`config.mk`:
```
export PLATFORM = asap7
export DESIGN_NAME = uart_bus_master
export DESIGN_NICKNAME = d
export VERILOG_FILES = /design/src/rtl/uart_bus_master.sv
export SDC_FILE = /design/constraint.sdc
export NUM_CORES = 1
export LEC_CHECK = 0
export ABC_AREA = 0
export BUFFER_PORTS_ARGS = -buffer_cell BUFx2_ASAP7_75t_R
export CAP_MARGIN = 5
export CORE_MARGIN = 1.5
export CORE_UTILIZATION = 30
export CORNER = BC
export DETAILED_ROUTE_END_ITERATION = 10
export PLACE_DENSITY = 0.47
export SLEW_MARGIN = 40
export SYNTH_ARGS = -nofsm -noshare
export SYNTH_HDL_FRONTEND = slang
export SYNTH_SLANG_ARGS = --single-unit
```
`constraint.sdc`:
```
# times in ps, capacitances in fF
create_clock -name i_clk -period 299 [get_ports i_clk]
set_clock_uncertainty 10 [all_clocks]
set_input_delay 44.85 -clock i_clk [delete_from_list [all_inputs] [get_ports i_clk]]
set_output_delay 44.85 -clock i_clk [all_outputs]
set_load 3 [all_outputs]
```
`src/rtl/uart_bus_master.sv`:
```
// ============================================================================
// Module   : uart_bus_master
// Purpose  : UART-driven debug/loader initiator. Parses W/R/P command frames
//            from RX, issues one bus access per frame, and replies on TX.
// Revision : 1.0 - initial release
// ============================================================================
`default_nettype none

module uart_bus_master #(
    parameter int DATA_WIDTH = 32,
    parameter int TIMEOUT    = 1023
) (
    input  logic                  i_clk,
    input  logic                  i_rst,
    input  logic [7:0]            i_rx_data,
    input  logic                  i_rx_valid,
    output logic                  o_rx_ready,
    output logic [7:0]            o_tx_data,
    output logic                  o_tx_valid,
    input  logic                  i_tx_ready,
    output logic [31:0]           o_addr,
    output logic [DATA_WIDTH-1:0] o_data,
    output logic                  o_wr_valid,
    input  logic                  i_wr_ready,
    input  logic [DATA_WIDTH-1:0] i_data,
    input  logic                  i_rd_valid,
    output logic                  o_rd_ready,
    output logic                  o_busy,
    output logic                  o_bus_err
);

    localparam int c_nb    = DATA_WIDTH / 8;
    localparam int c_tmo_w = $clog2(TIMEOUT + 1);
    localparam int c_cnt_w = $clog2(c_nb + 4) + 1;

    localparam logic [7:0] c_op_write = 8'h57;
    localparam logic [7:0] c_op_read  = 8'h52;
    localparam logic [7:0] c_op_ping  = 8'h50;
    localparam logic [7:0] c_ack      = 8'h06;
    localparam logic [7:0] c_nak      = 8'h15;

    typedef enum logic [2:0] {
        S_IDLE   = 3'd0,
        S_ADDR   = 3'd1,
        S_DATA   = 3'd2,
        S_BUS_WR = 3'd3,
        S_BUS_RD = 3'd4,
        S_RESP   = 3'd5
    } state_t;

    state_t                  state_q, state_d;
    logic [7:0]              op_q, op_d;
    logic [c_cnt_w-1:0]      cnt_q, cnt_d;
    logic [c_tmo_w-1:0]      tmo_q, tmo_d;
    logic [31:0]             addr_q, addr_d;
    logic [DATA_WIDTH-1:0]   data_q, data_d;
    logic [DATA_WIDTH-1:0]   tx_q, tx_d;
    logic                    bus_err_q, bus_err_d;

    logic                    w_rx_ready;
    logic                    w_rx_fire;
    logic                    w_tmo_hit;

    assign w_rx_ready = (state_q == S_IDLE) || (state_q == S_ADDR) || (state_q == S_DATA);
    assign w_rx_fire  = w_rx_ready && i_rx_valid;
    assign w_tmo_hit  = (tmo_q == c_tmo_w'(TIMEOUT));

    always_ff @(posedge i_clk) begin
        if (i_rst) begin
            state_q   <= S_IDLE;
            op_q      <= 8'h00;
            cnt_q     <= '0;
            tmo_q     <= '0;
            addr_q    <= 32'h0;
            data_q    <= '0;
            tx_q      <= '0;
            bus_err_q <= 1'b0;
        end else begin
            state_q   <= state_d;
            op_q      <= op_d;
            cnt_q     <= cnt_d;
            tmo_q     <= tmo_d;
            addr_q    <= addr_d;
            data_q    <= data_d;
            tx_q      <= tx_d;
            bus_err_q <= bus_err_d;
        end
    end

    always_comb begin
        state_d   = state_q;
        op_d      = op_q;
        cnt_d     = cnt_q;
        tmo_d     = tmo_q;
        addr_d    = addr_q;
        data_d    = data_q;
        tx_d      = tx_q;
        bus_err_d = 1'b0;

        case (state_q)
            S_IDLE: begin
                if (w_rx_fire) begin
                    op_d  = i_rx_data;
                    cnt_d = '0;
                    // Single-byte replies sit in the top byte of the TX shifter
                    if (i_rx_data == c_op_write || i_rx_data == c_op_read) begin
                        state_d = S_ADDR;
                    end else if (i_rx_data == c_op_ping) begin
                        tx_d    = DATA_WIDTH'(c_op_ping) << (DATA_WIDTH - 8);
                        state_d = S_RESP;
                    end else begin
                        tx_d    = DATA_WIDTH'(c_nak) << (DATA_WIDTH - 8);
                        state_d = S_RESP;
                    end
                end
            end

            S_ADDR: begin
                if (w_rx_fire) begin
                    addr_d = {addr_q[23:0], i_rx_data};
                    cnt_d  = cnt_q + c_cnt_w'(1);
                    if (cnt_q == c_cnt_w'(3)) begin
                        cnt_d   = '0;
                        tmo_d   = '0;
                        state_d = (op_q == c_op_write) ? S_DATA : S_BUS_RD;
                    end
                end
            end

            S_DATA: begin
                if (w_rx_fire) begin
                    data_d = (data_q << 8) | DATA_WIDTH'(i_rx_data);
                    cnt_d  = cnt_q + c_cnt_w'(1);
                    if (cnt_q == c_cnt_w'(c_nb - 1)) begin
                        cnt_d   = '0;
                        tmo_d   = '0;
                        state_d = S_BUS_WR;
                    end
                end
            end

            S_BUS_WR: begin
                // A grant on the final counted cycle still wins over the timeout
                if (i_wr_ready) begin
                    tx_d    = DATA_WIDTH'(c_ack) << (DATA_WIDTH - 8);
                    cnt_d   = '0;
                    state_d = S_RESP;
                end else if (w_tmo_hit) begin
                    tx_d      = DATA_WIDTH'(c_nak) << (DATA_WIDTH - 8);
                    cnt_d     = '0;
                    bus_err_d = 1'b1;
                    state_d   = S_RESP;
                end else begin
                    tmo_d = tmo_q + c_tmo_w'(1);
                end
            end

            S_BUS_RD: begin
                if (i_rd_valid) begin
                    tx_d    = i_data;
                    cnt_d   = c_cnt_w'(c_nb - 1);
                    state_d = S_RESP;
                end else if (w_tmo_hit) begin
                    tx_d      = DATA_WIDTH'(c_nak) << (DATA_WIDTH - 8);
                    cnt_d     = '0;
                    bus_err_d = 1'b1;
                    state_d   = S_RESP;
                end else begin
                    tmo_d = tmo_q + c_tmo_w'(1);
                end
            end

            S_RESP: begin
                // cnt_q holds the number of bytes still to send after this one
                if (i_tx_ready) begin
                    if (cnt_q == '0) begin
                        state_d = S_IDLE;
                    end else begin
                        cnt_d = cnt_q - c_cnt_w'(1);
                        tx_d  = tx_q << 8;
                    end
                end
            end

            default: state_d = S_IDLE;
        endcase
    end

    assign o_rx_ready = w_rx_ready && !i_rst;
    assign o_tx_valid = (state_q == S_RESP);
    assign o_tx_data  = (state_q == S_RESP) ? tx_q[DATA_WIDTH-1 -: 8] : 8'h00;
    assign o_addr     = addr_q;
    assign o_data     = data_q;
    assign o_wr_valid = (state_q == S_BUS_WR);
    assign o_rd_ready = (state_q == S_BUS_RD);
    assign o_busy     = (state_q != S_IDLE);
    assign o_bus_err  = bus_err_q;

endmodule

`default_nettype wire
```
==> flow_metrics.tcl, run 1 <==
set metrics [dict create \
    rsz0062_at_grt "no" \
    critical_path_required_ps 244 \
    wl_per_cell_um 2.096 \
    cts_tree "built" \
    place_congestion 0.5261 \
    pwr-share-seq_pct 36.0 \
    switching_power_w 0.0006037 \
    timing.final.crit_share_pct 96.54 \
    power.density_nw_per_um2 20180 \
    grt_overflow 0 \
    max_freq_mhz 3465 \
    grt_pass1_vias 5841 \
    clock-sinks 122 \
    yosysWarnings 1 \
    numCtsBuffers 17 \
    peakVddDrop_mv 7.500 \
    start_kind "register" \
    die-width_um 19.56 \
    p_leak_nw 69.21 \
    num_rows 60 \
    grt_first_pass_wirelength_um 3048 \
    postRouteAntennaNets 0 \
    switching_share_pct 28.92 \
    grt_use_total_pct 6.088 \
    die_h_um 19.56 \
    syn_nets 686 \
    power_frac_clock_pct 41.3 \
    synth_area_um2 82.23 \
    slew_headroom_pct 69.02 \
    yosys-top-cells-area "DFFHQNx1, OA211x2, NAND2x1" \
    fin_setup_tns_ps 0 \
    synth_top_area_share_pct 43.26 \
    htree_levels 4 \
    status "finished clean" \
    combPwrFrac_pct 22.7 \
    cts_root_buffer "BUFx4" \
    io_buffers 123 \
    maxCapViolations 0 \
    wirelength_um 1958 \
    start_util_pct 30.72 \
    yosysSeqAreaShare_pct 43.26 \
    path_clk_slew_ps 12 \
    endpoint_kind "output port" \
    dr.pass1.iters 4 \
    areaGrowthSynthToFinish_pct 25.82 \
    drc_errors 0 \
    dp_hpwl_um 1434 \
    synth_comb_area_leader "compound AO/OA/AOI/OAI gates" \
    yosys.area.top_type "DFFHQNx1" \
    hold_viol_final 0 \
    synth_compound_area_share_pct 25.30 \
    max_slew.worst_pin.slew_ps 99.14 \
    nets 847 \
    final-max-slew-violation-count 0 \
    utilization_pct 38.65 \
    synth_fa_ha_area_share_pct 0 \
    hold_class "in2reg" \
    clock_latency_ps 64 \
    clock_path_buffers 2 \
    grt_max_degree 73 \
    syn_avg_cell_area_um2 0.1285 \
    num_vias 6367 \
    yosys.area_share.simple_pct 20.00 \
    fin_crit_ps 288.6 \
    synth_xor_area_share_pct 0.9752 \
    antenna_cells 0 \
    dieArea_um2 382.4 \
    drt_iter0_drc 119 \
    synth_cell_type_count 38 \
    layout-drive-gt1-share_pct 46.93 \
    crit_type "reg2out" \
    ioPinCount 124 \
    crit_path_max_fanout 12 \
    core-area_um2 267.7 \
    p_int_w 0.001484 \
    arrival_ps 234 \
    setup_viol_count_final 0 \
    syn_inst 640 \
    avgViaCountPerCell 6.817 \
    ys_ff_latch 122 \
]
-- metal layers --
| layer | share of wire (%) | wire, um | global-route usage, % | vias up |
|---|---|---|---|---|
| M1 | - | - | - | 2520 |
| M2 | 44 | 853 | 14.37 | 3451 |
| M3 | 45 | 872 | 11.30 | 337 |
| M4 | 9.1 | 178 | 2.688 | 59 |
| M5 | 2.8 | 54 | 1.496 | 0 |
| M6 | 0 | 0 | 0 | 0 |
| M7 | 0 | 0 | 0 | - |
-- power groups by stage --
stage	clock [W]	combinational [W]	sequential, W
finish	0.000862	0.000474	0.000751
global route	0.000894	0.000499	0.000754
CTS	0.000873	0.000477	0.000752
detailed placement	0	0.000462	0.000771
global placement	0	0.000462	0.000771
floorplan	0	0.000390	0.000762
-- metrics by stage --
| step | total power, W | area (um^2) | worst slack, ps | instances | hold slack (ps) |
|---|---|---|---|---|---|
| 2_1_floorplan | 0.001151 | 82.23 | 63.55 | 640 | 32.41 |
| 3_3_place_gp | 0.001233 | 93.02 | 24.84 | 857 | 33.03 |
| 3_5_place_dp | 0.001233 | 93.02 | 20.41 | 857 | 33.34 |
| 4_1_cts | 0.002102 | 103.4 | 7.848 | 934 | 1.402 |
| 5_1_grt | 0.002147 | 103.5 | 1.205 | 934 | 0.4340 |
| 6_report | 0.002088 | 103.5 | 10.36 | 934 | 3.374 |
-- worst paths after layout --
kind | from | end | slack (ps) | cells after the start
max | state_q[2] | o_tx_valid | 10 | 5
min reg2reg | tx_q[1] | tx_q[1] | 34 | 2
max reg2reg | state_q[0] | tx_q[29] | 21 | 6
min | i_data[27] | tx_q[27] | 3 | 3
-- synthesized netlist by cell type, drive strengths merged --
cell,count
NAND3,1
AO222,8
AO221,6
OR4,10
AO32,24
AO22,13
AND2,14
AND3,15
OA22,1
OR5,2
NAND2,76
DFFHQN,122
INV,118
AND4,6
OA211,84
NOR2,21
OA21,10
BUF,43
NOR3,1
AOI211,2
OR3,15
AOI22,1
OR2,17
XNOR2,1
AO21,19
OAI21,6
XOR2,4
-- flip-flops by register name (all words and copies together) (netlist names) --
| register | flops |
|---|---|
| o_bus_err | 1 |
| cnt_q | 4 |
| op_q | 8 |
| o_addr | 32 |
| tx_q | 32 |
| tmo_q | 10 |
| state_q | 3 |
| o_data | 32 |
-- final cells by class --
| cell class | instances | area (um^2) |
|---|---|---|
| timing repair buffer | 185 | 14.01 |
| clock buffer | 23 | 5.468 |
| inverter | 118 | 5.220 |
| clock inverter | 9 | 1.604 |
| sequential | 122 | 35.60 |
| fill | 1330 | 164.2 |
| tap | 120 | 3.499 |
| multi-input combinational | 357 | 38.05 |
-- critical path, cell delays in order (launching register included) --
cell and delay (ps):
DFFHQNx2 53, BUFx4f 25, OR3x1 30, INVx2 16, BUFx3 23, BUFx2 20
-- layout by cell type (no fill, tap or decap), drive strengths merged, types with 2 or more instances in the layout --
cell,synthesis,layout
OA21,10,10
AND2,14,14
OA211,84,84
AND4,6,6
BUF,43,208
OR4,10,10
XOR2,4,4
AO22,13,13
DFFHQN,122,122
AOI211,2,2
AO222,8,8
AO221,6,6
NAND2,76,76
OR3,15,15
INV,118,124
AND3,15,15
CKINVDC,0,3
NOR2,21,21
AO32,24,24
OAI21,6,6
OR5,2,2
AO21,19,19
OR2,17,17
-- cell families (layout without fill, tap and decap cells) --
kind of cell / Yosys count / after routing
xor gates and xnor gates: 5 / 5
buffers and inverters: 161 / 335
and+or+nand+nor: 178 / 178
AOI/OAI and AO/OA: 174 / 174
DFF: 122 / 122
-- timing repair --
| item | CTS | global route |
|---|---|---|
| hold endpoints to repair | 43 | 0 |
| cloned | 0 | 0 |
| hold buffers | 44 | 0 |
| setup buffers | 1 | 0 |
| gates resized for setup | 3 | 1 |
| endpoints found under the setup margin | 3 | 1 |
Note: power is estimated with default switching activity, not from simulation.
==> run 2: changes to the inputs <==
==> constraint.sdc (replaced) <==
# times in ps, capacitances in fF
create_clock -name i_clk -period 300 [get_ports i_clk]
set_clock_uncertainty 10 [all_clocks]
set_input_delay 45 -clock i_clk [delete_from_list [all_inputs] [get_ports i_clk]]
set_output_delay 45 -clock i_clk [all_outputs]
set_load 3 [all_outputs]
==> run 2 against run 1 <==
Utilization rose by 0.20 points. Non-clock buffer count grew 5. Global-route usage hardly changed. First-iteration DRC count is 19% higher. Sequential power is 0.5% lower. Hold slack better by 1.4 ps. Register-to-register slack improved by 9.7 ps. Final cell count increased by 0.54%. Die area unchanged. Sequential share of layout area is 0.17 points lower. Worst setup slack gained 5.3 ps. Wire length is 0.82% higher. Critical endpoint unchanged.
==> flow_metrics.tcl, run 2 (synthesis results as in run 1) <==
set metrics [dict create \
    crit_path_max_fanout 17 \
    arrival_ps 229 \
    rsz0062_at_grt "no" \
    max_slew.worst_pin.slew_ps 80.05 \
    power.density_nw_per_um2 20070 \
    grt_pass1_vias 5770 \
    slowest_delay_ps 41 \
    worstHoldStart "i_data[16]" \
    num_vias 6342 \
    reg2reg_slack_ps 31 \
    power_frac_clock_pct 41.6 \
    regArea_um2 35.60 \
    clock_path_buffers 2 \
    htree_levels 4 \
    hold_class "in2reg" \
    fin_ws_ps 15.70 \
    pwr-share-seq_pct 35.8 \
    avgViaCountPerCell 6.754 \
    wirelength_um 1974 \
    antenna_cells 0 \
    crit_top_cell "BUFx3" \
    nets 852 \
    max_freq_mhz 3517 \
    start_util_pct 30.72 \
    ioPinCount 124 \
    min_to "tx_q[16]" \
    die_h_um 19.56 \
    slew_headroom_pct 74.98 \
    dp_hpwl_um 1441 \
    drc_errors 0 \
    areaGrowthSynthToFinish_pct 26.45 \
    mostFrequentLayoutCells "BUFx2, DFFHQNx1, INVx1" \
    layout-drive-gt1-share_pct 47.25 \
    crit_type "reg2out" \
    place_ws_ps 20.71 \
    hold_viol_final 0 \
    endpoint_kind "output port" \
    num_rows 60 \
    setup_viol_count_final 0 \
    p_int_w 0.001483 \
    wl_m3_um 877 \
    wl_per_cell_um 2.102 \
    crit_slowest_cell "DFFHQNx1" \
    fin_setup_tns_ps 0 \
    crit-reg2reg-launch "state_q[0]" \
    path_clk_slew_ps 13 \
    grt_use_total_pct 6.134 \
    critical_path_required_ps 245 \
    wirelength_m2_um 873 \
    peakVddDrop_mv 8.791 \
    multiInputGateArea_um2 38.05 \
    route.m4.wl_um 164 \
    dieArea_um2 382.4 \
    cts_root_buffer "BUFx4" \
    hold_slack_ps 4.781 \
    final-max-slew-violation-count 0 \
    cts_tree "built" \
    combPwrFrac_pct 22.6 \
    reg2reg_to "tx_q[16]" \
    status "finished clean" \
    postRouteAntennaNets 0 \
    dr.pass1.iters 4 \
    timing.final.crit_share_pct 94.77 \
    io_buffers 123 \
    layout_commonest_cell "BUFx2" \
    fin_crit_ps 284.3 \
    die-width_um 19.56 \
    r2r_cells 6 \
    p_leak_nw 69.33 \
    whs_path_depth 3 \
    grt_max_degree 75 \
    switching_share_pct 28.94 \
    grt_first_pass_wirelength_um 3049 \
    crit_path_cell_trace "BUFx3 -> OR3x1 -> INVx2 -> BUFx3 -> BUFx2" \
    start_kind "register" \
    core-area_um2 267.7 \
    place_congestion 0.5439 \
    clock_latency_ps 63 \
    numCtsBuffers 17 \
    grt_overflow 0 \
    clock-sinks 122 \
    maxCapViolations 0 \
    drt_iter0_drc 142 \
    num-fill-cells 1325 \
    switching_power_w 0.0006040 \
]
-- run 2: changes by cell type in the layout (fill, tap and decap cells not counted), sizes merged --
cell / delta
BUF: +6
INV: -2
CKINVDC: +1
-- run 2: timing repair --
| action | 4_1_cts | 5_1_grt |
|---|---|---|
| hold buffers | 43 | 7 |
| endpoints found under the setup margin | 6 | 1 |
| hold endpoints to repair | 43 | 7 |
| setup buffers | 1 | 0 |
| resized for setup | 1 | 2 |
-- run 2: worst max path at each step --
stage / start / endpoint / cells after the start
floorplan: state_q[0] / tmo_q[4] / 7
global placement: state_q[0] / tx_q[27] / 6
detailed placement: state_q[0] / tx_q[29] / 6
CTS: state_q[0] / o_tx_valid / 4
global route: state_q[2] / o_tx_valid / 5
finish: state_q[2] / o_tx_valid / 5
-- run 2: worst max-delay path, delay by kind of cell, from the launching register on --
kind | cells | cell delay, ps
buf+inv | 4 | 86
flops | 1 | 41
simple gates | 1 | 33
-- run 2: power by group through the flow --
stage / Combinational (W) / Sequential [W] / Clock [W]
5_1_grt: 0.000497 / 0.000750 / 0.000900
3_5_place_dp: 0.000459 / 0.000767 / 0
3_3_place_gp: 0.000458 / 0.000766 / 0
4_1_cts: 0.000474 / 0.000747 / 0.000876
6_report: 0.000472 / 0.000747 / 0.000868
2_1_floorplan: 0.000388 / 0.000759 / 0
-- run 2: routing by layer --
| layer | vias to the layer above | part of all wire, % | GRT usage [%] |
|---|---|---|---|
| M4 | 58 | 8.3 | 2.547 |
| M6 | 0 | 0 | 0 |
| M5 | 0 | 3.0 | 1.600 |
| M1 | 2530 | - | - |
| M7 | - | 0 | 0 |
| M3 | 343 | 44 | 11.32 |
| M2 | 3411 | 44 | 14.64 |
-- run 2: layout make-up --
class / instances / area share [%]
multi-input combinational: 357 / 36.60
sequential: 122 / 34.24
timing repair buffer: 190 / 13.73
clock buffer: 24 / 5.370
inverter: 118 / 5.020
tap: 120 / 3.365
clock inverter: 8 / 1.683
-- run 2: through the flow --
step	utilization, %	area [um^2]	instances	power, W
final	38.85	104.0	939	0.002087
after CTS	38.64	103.4	932	0.002097
after detailed placement	34.70	92.87	856	0.001226
after global routing	38.85	104.0	939	0.002146
after floorplan	-	82.23	640	0.001147
after global placement	34.70	92.87	856	0.001225
